<file path="src/rtl/param_counter.sv">
// Parametrised up/down counter with enable, direction, load/clear,
// wrap-or-saturate limits, terminal-count and wrap flags.
//
// Optional feature macro: COUNTER_PRESCALE_EN
//   defined   -> adds the prescale port and an internal prescaler;
//                a step happens every prescale+1 enabled cycles
//   undefined -> every enabled cycle is a step
//
// Ports:
//   clk        in  1           clock, all logic on posedge
//   rst_n      in  1           synchronous active-low reset
//   en         in  1           step qualifier
//   up_dn      in  1           1 = count up, 0 = count down
//   clear      in  1           synchronous clear to 0
//   load       in  1           synchronous load of load_value
//   load_value in  WIDTH       load value, clamped to MAX_VALUE
//   prescale   in  PRESCALE_W  prescale select (macro builds only)
//   count      out WIDTH       registered count
//   tc         out 1           terminal count for current direction
//   wrap       out 1           one-cycle pulse after a wrapping step
module param_counter #(
  parameter int unsigned     WIDTH      = 8,
  parameter longint unsigned MAX_VALUE  = (64'd1 << WIDTH) - 64'd1,
  parameter longint unsigned STEP       = 1,
  parameter bit              SATURATE   = 1'b0,
  parameter int unsigned     PRESCALE_W = 4
) (
  input  logic                  clk,
  input  logic                  rst_n,
  input  logic                  en,
  input  logic                  up_dn,
  input  logic                  clear,
  input  logic                  load,
  input  logic [WIDTH-1:0]      load_value,
`ifdef COUNTER_PRESCALE_EN
  input  logic [PRESCALE_W-1:0] prescale,
`endif
  output logic [WIDTH-1:0]      count,
  output logic                  tc,
  output logic                  wrap
);

  if (WIDTH < 2) begin : g_bad_width
    $error("param_counter: WIDTH must be >= 2");
  end
  if ((MAX_VALUE >> WIDTH) != 0) begin : g_bad_max
    $error("param_counter: MAX_VALUE must fit in WIDTH bits");
  end
  if (STEP < 1 || STEP > MAX_VALUE) begin : g_bad_step
    $error("param_counter: STEP must be in 1..MAX_VALUE");
  end
  if (PRESCALE_W < 1) begin : g_bad_psc
    $error("param_counter: PRESCALE_W must be >= 1");
  end

  // All limit arithmetic is carried one bit wider than the count so
  // overflow past MAX_VALUE is visible instead of truncated away.
  localparam int unsigned W1 = WIDTH + 1;

  localparam logic [WIDTH:0] MAX_EXT =
    W1'(MAX_VALUE);
  localparam logic [WIDTH:0] STEP_EXT =
    W1'(STEP);
  localparam logic [WIDTH:0] MOD_EXT =
    MAX_EXT + W1'(1);
  localparam logic [WIDTH:0] DN_ADJ =
    MOD_EXT - STEP_EXT;
  localparam logic [WIDTH-1:0] MAX_CNT =
    WIDTH'(MAX_VALUE);

  logic [WIDTH-1:0] count_d;
  logic             wrap_d;

  logic [WIDTH:0]   cnt_ext;
  logic [WIDTH:0]   up_sum;
  logic [WIDTH:0]   dn_sum;
  logic             up_ovf;
  logic             dn_unf;
  logic [WIDTH-1:0] step_val;
  logic             step_wrap;
  logic [WIDTH-1:0] ld_val;
  logic             step;

  assign cnt_ext = {1'b0, count};
  assign up_sum  = cnt_ext + STEP_EXT;
  // count + (MAX_VALUE+1) - STEP, with the constant part folded.
  assign dn_sum  = cnt_ext + DN_ADJ;
  assign up_ovf  = up_sum > MAX_EXT;
  assign dn_unf  = cnt_ext < STEP_EXT;

  always_comb begin
    step_val  = count;
    step_wrap = 1'b0;
    if (up_dn) begin
      if (!up_ovf) begin
        step_val = WIDTH'(up_sum);
      end else if (SATURATE) begin
        step_val = MAX_CNT;
      end else begin
        step_val  = WIDTH'(up_sum - MOD_EXT);
        step_wrap = 1'b1;
      end
    end else begin
      if (!dn_unf) begin
        step_val = WIDTH'(cnt_ext - STEP_EXT);
      end else if (SATURATE) begin
        step_val = '0;
      end else begin
        step_val  = WIDTH'(dn_sum);
        step_wrap = 1'b1;
      end
    end
  end

  assign ld_val = ({1'b0, load_value} > MAX_EXT)
                ? MAX_CNT : load_value;

`ifdef COUNTER_PRESCALE_EN
  logic [PRESCALE_W-1:0] psc_q;
  logic [PRESCALE_W-1:0] psc_d;

  // Compare against the live prescale input so a new value is
  // picked up at the next compare without a restart.
  assign step = en && (psc_q == prescale);

  always_comb begin
    psc_d = psc_q;
    if (clear || load) begin
      psc_d = '0;
    end else if (en) begin
      psc_d = step ? '0 : psc_q + 1'b1;
    end
  end

  always_ff @(posedge clk) begin
    if (!rst_n) begin
      psc_q <= '0;
    end else begin
      psc_q <= psc_d;
    end
  end
`else
  assign step = en;
`endif

  always_comb begin
    count_d = count;
    wrap_d  = 1'b0;
    if (clear) begin
      count_d = '0;
    end else if (load) begin
      count_d = ld_val;
    end else if (step) begin
      count_d = step_val;
      wrap_d  = step_wrap;
    end
  end

  always_ff @(posedge clk) begin
    if (!rst_n) begin
      count <= '0;
      wrap  <= 1'b0;
    end else begin
      count <= count_d;
      wrap  <= wrap_d;
    end
  end

  assign tc = up_dn ? (count == MAX_CNT)
                    : (count == '0);

endmodule

</file>
<file path="config.mk">
export PLATFORM = ihp-sg13g2
export DESIGN_NAME = param_counter
export DESIGN_NICKNAME = d
export VERILOG_FILES = /design/src/rtl/param_counter.sv
export SDC_FILE = /design/constraint.sdc
export NUM_CORES = 1
export LEC_CHECK = 0
export BUFFER_PORTS_ARGS = -buffer_cell sg13g2_buf_2
export CAP_MARGIN = 20
export CORE_AREA = 20 20 89 92
export CTS_BUF_LIST = sg13g2_buf_4 sg13g2_buf_8
export DETAILED_ROUTE_END_ITERATION = 6
export DIE_AREA = 0 0 109 112
export GPL_ROUTABILITY_DRIVEN = 0
export PLACE_DENSITY = 0.45
export SETUP_SLACK_MARGIN = 0.4
export SLEW_MARGIN = 20
export SYNTH_ARGS = -nofsm -noshare
export SYNTH_HDL_FRONTEND = slang
export SYNTH_SLANG_ARGS = --single-unit
</file>
<file path="constraint.sdc">
create_clock -name clk -period 1.5 [get_ports clk]
set_input_delay 0.15 -clock clk [delete_from_list [all_inputs] [get_ports clk]]
set_output_delay 0.15 -clock clk [all_outputs]
set_load 0.02 [all_outputs]
</file>
=== Yosys cells after proc, flatten, opt, wreduce, memory -nomap -nowiden ===
Cells that the tools add are included.

* Add/subtract/negate cells: 4
* Order comparisons: 2
* Eq/ne operators: 1
* Muxes and demuxes: 9
* Bitwise logic cells: 2
* Reduce and logical (&&, ||, !) cells: 4

{| class="wikitable"
|+ Operator list
! kind !! number
|-
| 8-bit two-way mux || 5
|-
| 8-bit by 1-bit subtractor with 8-bit output (second input constant) || 2
|-
| 8-bit by 1-bit adder with 9-bit output (second input constant) || 1
|-
| 9-bit by 8-bit > comparator with 1-bit output (second input constant) || 1
|-
| 8-bit adder (second input constant) || 1
|-
| 8-bit == test (second input constant) || 1
|-
| 8-bit zero test || 1
|-
| 8-bit by 1-bit < comparator with 1-bit output (second input constant) || 1
|-
| 1-bit two-way mux || 4
|-
| 4-bit OR reduction || 1
|-
| 1-bit NOT || 2
|-
| 2-bit nonzero test || 1
|-
| 2-bit OR reduction || 1
|}

* Flip-flop bits (word level): 9
* Output and inout bits: 10

=== Longest topological paths before layout ===
Gate-level depths: netlist (run 1).

* Depth in word-level cells: 6
* Mapped depth: 5

=== Worst setup path after synthesis (run 1) ===
No wires, ideal clock.

* Path kind: reg-to-reg
* From: register count[0]
* To: register wrap
* Arrival time: 1027 ps
* Required time: 1379 ps
* Setup slack: 352 ps
* Stages on the path, launching flop included: 5
* Buffers on the path: 0
* Cell sequence: dfrbpq_1 -> nor4_2 -> nand2_2 -> o21ai_1 -> and4_1

* Cells in the longest elaborated chain, start to end: 4
* Elaborated cells between the ends (all ways): 6

{| class="wikitable"
|+ Ends and longest elaborated chain
! item !! line !! RTL
|-
| start, declared || 38 || <nowiki>output logic [WIDTH-1:0] count,</nowiki>
|-
| start signal, assigned || 164 || <nowiki>count <= count_d;</nowiki>
|-
| 8-bit by 1-bit adder with 9-bit output || 85 || <nowiki>assign up_sum = cnt_ext + STEP_EXT;</nowiki>
|-
| 9-bit by 8-bit > comparator with 1-bit output || 88 || <nowiki>assign up_ovf = up_sum > MAX_EXT;</nowiki>
|-
| 1-bit two-way mux || 95 || <nowiki>if (!up_ovf) begin</nowiki>
|-
| 1-bit two-way mux (*) || 94 || <nowiki>if (up_dn) begin</nowiki>
|-
| end signal, assigned || 165 || <nowiki>wrap <= wrap_d;</nowiki>
|-
| end, declared || 40 || <nowiki>output logic wrap</nowiki>
|}

Mark *: on every way between the ends. The rest lies on a longest branch, timed or not.
A chain may end at the register's enable or synchronous reset.

=== Final worst setup path (run 1) ===
* From: register count[3]
* To: output port tc

* Cells in the longest elaborated chain, start to end: 2
* Elaborated cells between the ends (all ways): 3

{| class="wikitable"
|+ Ends and longest elaborated chain
! item !! line !! RTL
|-
| 8-bit == test or 8-bit zero test (tied branches) || 169, 170 ||
|-
| 1-bit two-way mux (*) || 169 || <nowiki>assign tc = up_dn ? (count == MAX_CNT)</nowiki>
|-
| end, declared || 39 || <nowiki>output logic tc,</nowiki>
|}

Marked as above.

==> flow_summary.yaml, run 1 <==
status:
  status: "finished clean"
min_path:
  hold_path_depth: 3
  min_from: "load_value[0]"
  holdCritPathClass: "input pin to flip-flop"
sta:
  finalCritPeriodShare: 0.722
  worst_slack_ns: 0.416
  setup_viol: 0
  hold_violations: 0
  tns_ns: 0
  relSlewSlack: 0.888
  rsz0062_at_grt: "true"
  post-route-min-period_ns: 1.08
  whs_ns: 0.154
  fmaxAchievable_mhz: 923
  drv_fanout: 0
  fin_worst_skew_ns: 0.00474
  worstMarginPinSlew_ns: 0.281
  drv_slew: 0
die:
  ios: 24
  dieArea_mm2: 0.0122
  taps: 0
  die_w_um: 109
  fp-row-count: 18
  start_util: 0.247
  core_mm2: 0.00467
  die_h_um: 112
logic_synthesis:
  synthCells: 77
  synth_area_mm2: 0.00115
  synth-seq-area-share: 0.382
  ys.flop_type: "dfrbpq_1"
  syn-mean-instance-area_um2: 15.0
  yosysWarnings: 1
  ys_types: 28
  synth-seq-cells: 9
route:
  vias: 668
  routedWlPerCell_um: 21.6
  drt-total-wl_mm: 2.66
  drtPass1Iterations: 4
  drc: 0
  avgViaCountPerCell: 5.43
  dr.first_iter.drc_count: 56
  ant_nets: 0
power_and_ir_drop:
  leakage_nw: 197
  p_int_w: 0.000463
  netSwitchingFraction: 0.204
  p_per_area_mw_per_mm2: 368
  ir_worst_vdd_uv: 1500
  power_switching_w: 0.000119
  seq_power_share: 0.599
  p_clk_frac: 0.229
  p_comb_frac: 0.172
cells_and_area:
  num-nets-final: 138
  ff_latch_area_um2: 454
  stdcell_area_mm2: 0.00158
  multi_input_area_um2: 657
  nFillCells: 327
  antenna_cells: 0
  syn_to_final_growth_pct: 37.1
  drive_gt1_frac: 0.325
cts:
  cts_made_buffers: 3
  clock_latency_ns: 0.17
  cts.sinks: 9
  hold_buffers: 0
  clk_pin_slew_worst_paths_ns: 0.04
  htreeDepth: 1
  cts_tree: "built"
  cts-root-buf: "buf_4"
  clock_path_buffers: 2
setup_path:
  crit_fanout: 3
  crit_start: "count[3]$_SDFFE_PP0P_"
  cp_num_buf_inv: 2
  cp-end-kind: "output pin"
  critPathLaunchType: "flip-flop"
  path_cells: "buf_8 > nor4_2 > nand2_2 > o21ai_1 > buf_2"
  critPathRequiredTime_ns: 1.35
  path_class: "flip-flop to output pin"
  slowest_delay_ns: 0.20
  cp.arrival_ns: 0.93
  r2r-start: "count[3]$_SDFFE_PP0P_"
  crit_cells: 5
  path_delay_family: "simple AND/OR/NAND/NOR gates"
  slowest_stage: "dfrbpq_2"
  ff2ff_path_depth: 7
placement:
  dp_slack_ns: 0.442
  port_buffers: 23
  postPlaceCellArea_mm2: 0.00143
  dp_hpwl_mm: 2.05
global_routing:
  grt_max_degree: 9
  grt_pass1_vias: 669
  grtUsageTotal: 0.0320
  antenna_found_initial: 0
  grt_first_pass_wirelength_mm: 4.17
  grt_remaining_overflow: 0
job:
  maxCapViolations: 0
==> layer usage <==
layer,up-vias,wire length [um],global-route usage,part of all wire
Metal4,0,33,0,0.012
Metal5,-,0,0,0
Metal2,288,1380,0.0801,0.52
Metal1,370,-,-,-
Metal3,10,1250,0.0520,0.47
==> cells in the mapped netlist (2+ instances only) <==
cell | instances | share of area
inv_1 | 4 | 0.019
xnor2_1 | 2 | 0.025
nor2b_1 | 2 | 0.016
dfrbpq_1 | 9 | 0.38
and2_1 | 2 | 0.016
a21oi_1 | 5 | 0.039
o21ai_1 | 7 | 0.055
and4_1 | 4 | 0.050
nand2_1 | 2 | 0.013
nor2_1 | 4 | 0.025
nand3_1 | 7 | 0.055
nand2b_1 | 4 | 0.031
or4_1 | 4 | 0.050
a22oi_1 | 4 | 0.038
buf_1 | 2 | 0.013
xor2_1 | 3 | 0.038
==> what timing repair did <==
item / in CTS / in global routing
setup buffers: 5 / 6
endpoints found under the hold margin: 0 / 0
pin swaps: 4 / 2
gates resized for setup: 6 / 2
setup endpoints to repair: 1 / 3
==> area by class of cell <==
| class | instances | share of cell area |
|---|---|---|
| Timing Repair Buffer | 38 | 0.212 |
| Clock buffer | 3 | 0.0275 |
| Tie cell | 9 | 0.0413 |
| Inverter | 4 | 0.0138 |
| Sequential cell | 9 | 0.287 |
| Multi-Input combinational cell | 59 | 0.415 |
| Clock inverter | 1 | 0.00344 |
==> state kept, by name (all words and copies together), names as in the netlist <==
signal  count
count       8
wrap        1
==> layout by cell type (no fill, tap or decap), drive strengths merged, types with 2 or more instances in the layout <==
cell type / n
buf: 41
tiehi: 9
dfrbpq: 9
nand3: 7
o21ai: 7
inv: 5
a21oi: 5
and4: 5
nand2b: 4
or4: 4
nor2: 4
a22oi: 4
xor2: 3
nand2: 3
nor4: 2
nor2b: 2
xnor2: 2
and2: 2
==> stage by stage <==
stage          power (W)  utilization  std cells
2_1_floorplan   0.000405            -         85
3_3_place_gp    0.000439        0.306        108
3_5_place_dp    0.000440        0.306        108
4_1_cts         0.000583        0.329        117
5_1_grt         0.000614        0.339        123
6_report        0.000582        0.339        123
==> path summary, 6_finish.rpt <==
kind / endpoint / slack [ns]
worst min-delay path: count[0]$_SDFFE_PP0P_ / 0.15
worst max register to register: wrap$_SDFF_PP0_ / 0.46
worst min register to register: count[2]$_SDFFE_PP0P_ / 0.37
worst max-delay path: tc / 0.42
==> cells by family (layout without fill, tap and decap cells) <==
family / after synthesis / after routing / synth area share
flops: 9 / 9 / 0.382
buf+inv: 8 / 46 / 0.0519
compound gates: 16 / 16 / 0.132
other cells: 1 / 9 / 0.00629
mux: 1 / 1 / 0.0157
simple gates: 37 / 37 / 0.349
xor+xnor: 5 / 5 / 0.0629
==> tightest hold or removal path: cells and delay by family <==
kind            cells  cell delay [ns]
simple gates        1             0.03
buf+inv             1             0.06
compound gates      1             0.05
==> power by group through the flow <==
stage | Sequential (W) | Combinational, W | Clock [W]
after floorplan | 0.000356 | 0.0000488 | 0
after global placement | 0.000352 | 0.0000871 | 0
after detailed placement | 0.000352 | 0.0000877 | 0
after CTS | 0.000350 | 0.0000943 | 0.000139
after global routing | 0.000350 | 0.000112 | 0.000152
final | 0.000349 | 0.0000999 | 0.000133
Note: power is estimated with default switching activity, not from simulation.
==> run 2, diff against run 1 <==
==> constraint.sdc (replaced) <==
create_clock -name clk -period 1 [get_ports clk]
set_input_delay 0.1 -clock clk [delete_from_list [all_inputs] [get_ports clk]]
set_output_delay 0.1 -clock clk [all_outputs]
set_load 0.02 [all_outputs]
==> flow_summary.yaml, run 2 (synthesis gave the netlist of run 1 again) <==
status:
  status: "finished with violations"
  violations: "setup timing"
setup_path:
  crit_start: "count[4]$_SDFFE_PP0P_"
  critPathRequiredTime_ns: 0.90
  ff2ff_path_depth: 6
  r2r-end: "count[6]$_SDFFE_PP0P_"
  reg2reg_slack_ns: 0
  cp.arrival_ns: 0.94
  crit_fanout: 7
  cp-end-kind: "output pin"
  r2r-start: "count[2]$_SDFFE_PP0P_"
  critPathLaunchType: "flip-flop"
  path_class: "flip-flop to output pin"
  endpoint: "tc"
die:
  die_w_um: 109
  dieArea_mm2: 0.0122
  ios: 24
  start_util: 0.247
  die_h_um: 112
  fp-row-count: 18
  core_mm2: 0.00467
  taps: 0
cells_and_area:
  drive_gt1_frac: 0.383
  antenna_cells: 0
  final_common_cell: "buf_2"
  largestRegisters: "count: 8 flops, wrap: 1 flops"
  num-nets-final: 148
  largest_reg_flops: 8
  nFillCells: 316
  multi_input_area_um2: 666
  ff_latch_area_um2: 455
  final_cell_mix: "buf_2 (23), buf_1 (15), tiehi (9), buf_8 (9), dfrbpq_2 (8)"
  regMostFlops: "count"
  syn_to_final_growth_pct: 58.8
route:
  ant_nets: 0
  drtPass1Iterations: 3
  drt-total-wl_mm: 3.04
  drc: 0
  routedWlPerCell_um: 22.8
  vias: 712
  dr.first_iter.drc_count: 61
  avgViaCountPerCell: 5.35
min_path:
  holdCritPathClass: "input pin to flip-flop"
sta:
  worstMarginPinSlew_ns: 0.200
  fmaxAchievable_mhz: 961
  setup_viol: 2
  worst_slack_ns: -0.0403
  drv_slew: 0
  tns_ns: -0.0446
  finalCritPeriodShare: 1.04
  hold_violations: 0
  relSlewSlack: 0.920
  drv_fanout: 0
  post-route-min-period_ns: 1.04
  fin_worst_skew_ns: 0.000377
  rsz0062_at_grt: "true"
cts:
  cts_made_buffers: 3
  cts-root-buf: "buf_4"
  clk_pin_slew_worst_paths_ns: 0.04
  htreeDepth: 1
  cts_tree: "built"
  clock_latency_ns: 0.17
  cts.sinks: 9
  clock_path_buffers: 2
placement:
  dp_hpwl_mm: 2.31
  port_buffers: 23
job:
  maxCapViolations: 0
global_routing:
  grt_first_pass_wirelength_mm: 4.69
  grt_max_degree: 9
  grtUsageTotal: 0.0349
  grt_pass1_vias: 749
  grt_remaining_overflow: 0
  antenna_found_initial: 0
power_and_ir_drop:
  ir_worst_vdd_uv: 2970
  power_w: 0.000933
  p_per_area_mw_per_mm2: 509
  leakage_nw: 187
## run 2: cell count changes in the layout (fill, tap and decap cells not counted), sizes merged
| cell | delta |
|---|---|
| buf | +10 |
## run 2: routing by layer
layer / wire length [um] / track usage
Metal3: 1300 / 0.0555
Metal4: 11 / 0
Metal2: 1730 / 0.0890
Metal5: 0 / 0
## run 2: how the worst min path moves through the flow
stage                   from               endpoint  slack [ns]  depth (start not counted)
2_1_floorplan             en        wrap$_SDFF_PP0_        0.20                          1
5_1_grt        load_value[0]  count[0]$_SDFFE_PP0P_        0.12                          3
6_report       load_value[0]  count[0]$_SDFFE_PP0P_        0.11                          3
4_1_cts        load_value[0]  count[0]$_SDFFE_PP0P_        0.10                          3
3_3_place_gp   load_value[0]  count[0]$_SDFFE_PP0P_        0.28                          3
3_5_place_dp   load_value[0]  count[0]$_SDFFE_PP0P_        0.28                          3
## run 2: layout make-up
| cell class | count | area share |
|---|---|---|
| inverter | 4 | 0.0119 |
| clock inverter | 1 | 0.00297 |
| timing repair buffer | 48 | 0.314 |
| tie | 9 | 0.0356 |
| multi-input combinational | 59 | 0.363 |
| clock buffer | 3 | 0.0238 |
| sequential | 9 | 0.249 |
## run 2: what timing repair did
action                                 4_1_cts  5_1_grt
endpoints found under the hold margin        0        0
pin swaps                                    4       10
cloned                                       0        0
hold buffers                                 0        0
setup endpoints to repair                   18       18
setup buffers                                5        9
gates resized for setup                     15        9
## run 2: per-stage QoR
stage                     utilization  std cells  hold slack (ns)  setup WS, ns  area [um^2]
after CTS                       0.363        124            0.104       -0.0256         1700
after global placement          0.319        115            0.279        0.0641         1490
after global routing            0.392        133            0.118        -0.105         1830
final                           0.392        133            0.105       -0.0403         1830
after floorplan                     -         85            0.203       -0.0883         1260
after detailed placement        0.319        115            0.282        0.0451         1490
## run 2: worst max-delay path: stages (launching register included)
cell and delay [ns]:
dfrbpq_2 0.22, nor4_2 0.19, nand2_2 0.09, o21ai_1 0.14, buf_2 0.14
## run 2: power by group
part | switching [W] | total (W) | internal (W)
sequential | 0.0000114 | 0.000522 | 0.000510
clock | 0.0000989 | 0.000212 | 0.000113
combinational | 0.0000909 | 0.000199 | 0.000108
total | 0.000201 | 0.000933 | 0.000732
==> run 3, diff against run 2 <==
==> constraint.sdc (replaced) <==
create_clock -name clk -period 1.15 [get_ports clk]
set_input_delay 0.115 -clock clk [delete_from_list [all_inputs] [get_ports clk]]
set_output_delay 0.115 -clock clk [all_outputs]
set_load 0.02 [all_outputs]
==> flow_summary.yaml, run 3 (synthesis gave the netlist of run 1 again) <==
die:
  fp-row-count: 18
  dieArea_mm2: 0.0122
  die_w_um: 109
  ios: 24
  taps: 0
  die_h_um: 112
  start_util: 0.247
  core_mm2: 0.00467
cts:
  clock_path_buffers: 2
  htreeDepth: 1
  cts-root-buf: "buf_4"
  clock_latency_ns: 0.17
  cts_made_buffers: 3
  cts_tree: "built"
  clk_pin_slew_worst_paths_ns: 0.04
  cts.sinks: 9
job:
  maxCapViolations: 0
global_routing:
  grt_first_pass_wirelength_mm: 4.40
  grtUsageTotal: 0.0336
  antenna_found_initial: 0
  grt_remaining_overflow: 0
  grt_max_degree: 9
  grt_pass1_vias: 652
cells_and_area:
  final_cell_mix: "buf_2 (30), buf_1 (11), tiehi (9)"
  multi_input_area_um2: 666
  stdcell_area_mm2: 0.00161
  regMostFlops: "count"
  nFillCells: 323
  final_common_cell: "buf_2"
  syn_to_final_growth_pct: 39.3
  largestRegisters: "count: 8 flops, wrap: 1 flops"
  drive_gt1_frac: 0.373
  num-nets-final: 141
  largest_reg_flops: 8
  ff_latch_area_um2: 454
  antenna_cells: 0
setup_path:
  path_cells: "nor4_2 > buf_2 > nand2_2 > o21ai_1 > buf_2"
  endpoint: "tc"
  crit_fanout: 3
  r2r-start: "count[2]$_SDFFE_PP0P_"
  r2r-end: "count[3]$_SDFFE_PP0P_"
  cp.arrival_ns: 0.94
  path_class: "flip-flop to output pin"
  slowest_stage: "dfrbpq_2"
  reg2reg_slack_ns: 0.1
  slowest_delay_ns: 0.20
  crit_start: "count[2]$_SDFFE_PP0P_"
  cp-end-kind: "output pin"
  critPathRequiredTime_ns: 1.03
  ff2ff_path_depth: 7
  crit_top_cell: "buf_2"
  critPathLaunchType: "flip-flop"
sta:
  whs_ns: 0.120
  hold_violations: 0
  post-route-min-period_ns: 1.05
  fin_worst_skew_ns: 0.000722
  drv_slew: 0
  worst_slack_ns: 0.0970
  fmaxAchievable_mhz: 950
  drv_fanout: 0
  rsz0062_at_grt: "true"
  tns_ns: 0
  finalCritPeriodShare: 0.916
  relSlewSlack: 0.908
  worstMarginPinSlew_ns: 0.232
  setup_viol: 0
power_and_ir_drop:
  leakage_nw: 196
  netSwitchingFraction: 0.211
  p_per_area_mw_per_mm2: 477
  seq_power_share: 0.594
  ir_worst_vdd_uv: 1270
  power_switching_w: 0.000162
  p_comb_frac: 0.174
  p_clk_frac: 0.231
  p_int_w: 0.000605
  power_w: 0.000767
route:
  routedWlPerCell_um: 23.1
  ant_nets: 0
  metal2_length_mm: 1.60
  dr.first_iter.drc_count: 36
  dr_wl_metal3_mm: 1.24
  avgViaCountPerCell: 5.37
  vias: 677
  drtPass1Iterations: 4
  drc: 0
  dr_wl_metal4_um: 69
  drt-total-wl_mm: 2.91
placement:
  postPlaceCellArea_mm2: 0.00144
  dp_slack_ns: 0.156
  port_buffers: 23
  dp_hpwl_mm: 2.23
status:
  status: "finished clean"
min_path:
  holdCritPathClass: "input pin to flip-flop"
run 3: cell count changes in the layout (fill, tap and decap cells not counted), sizes merged:
cell | previous run | this run
buf | 51 | 44
run 3: cell type report:
cell class	count	area share
clock inverter	1	0.00339
inverter	4	0.0135
sequential	9	0.282
multi-input combinational	59	0.414
timing repair buffer	41	0.219
clock buffer	3	0.0271
tie	9	0.0406
run 3: per-layer routing:
metal   vias up  GRT usage  part of all wire
Metal2      293     0.0935              0.55
Metal5        -          0                 0
Metal3        9     0.0476              0.43
Metal4        0          0             0.024
Metal1      375          -                 -
run 3: critical path: cells and delay by family, from the launching register on:
family	cells	cell delay [ns]
and+or+nand+nor	2	0.20
DFF	1	0.20
AOI/OAI and AO/OA	1	0.12
buffers and inverters	2	0.26
run 3: power by group through the flow:
stage / sequential [W] / combinational, W / clock [W]
2_1_floorplan: 0.000465 / 0.0000659 / 0
5_1_grt: 0.000457 / 0.000146 / 0.000205
3_5_place_dp: 0.000461 / 0.000117 / 0
3_3_place_gp: 0.000461 / 0.000115 / 0
6_report: 0.000456 / 0.000134 / 0.000178
4_1_cts: 0.000454 / 0.000127 / 0.000190
run 3: worst min-delay path by stage:
stage,from,cells past startpoint,to
final,load_value[0],3,count[0]$_SDFFE_PP0P_
after floorplan,en,1,wrap$_SDFF_PP0_
after detailed placement,load_value[0],3,count[0]$_SDFFE_PP0P_
after global routing,load_value[0],3,count[0]$_SDFFE_PP0P_
after CTS,load_value[0],3,count[0]$_SDFFE_PP0P_
after global placement,load_value[0],3,count[0]$_SDFFE_PP0P_
run 3: stage by stage:
stage / util / std cells
after floorplan: - / 85
after global placement: 0.309 / 109
after detailed placement: 0.309 / 109
after CTS: 0.335 / 122
after global routing: 0.344 / 126
final: 0.344 / 126
run 3: what timing repair did:
action | CTS | global route
resized for setup | 2 | 7
endpoints found under the setup margin | 8 | 9
pin swaps | 5 | 8
setup buffers | 9 | 4
hold buffers | 0 | 0
endpoints found under the hold margin | 0 | 0
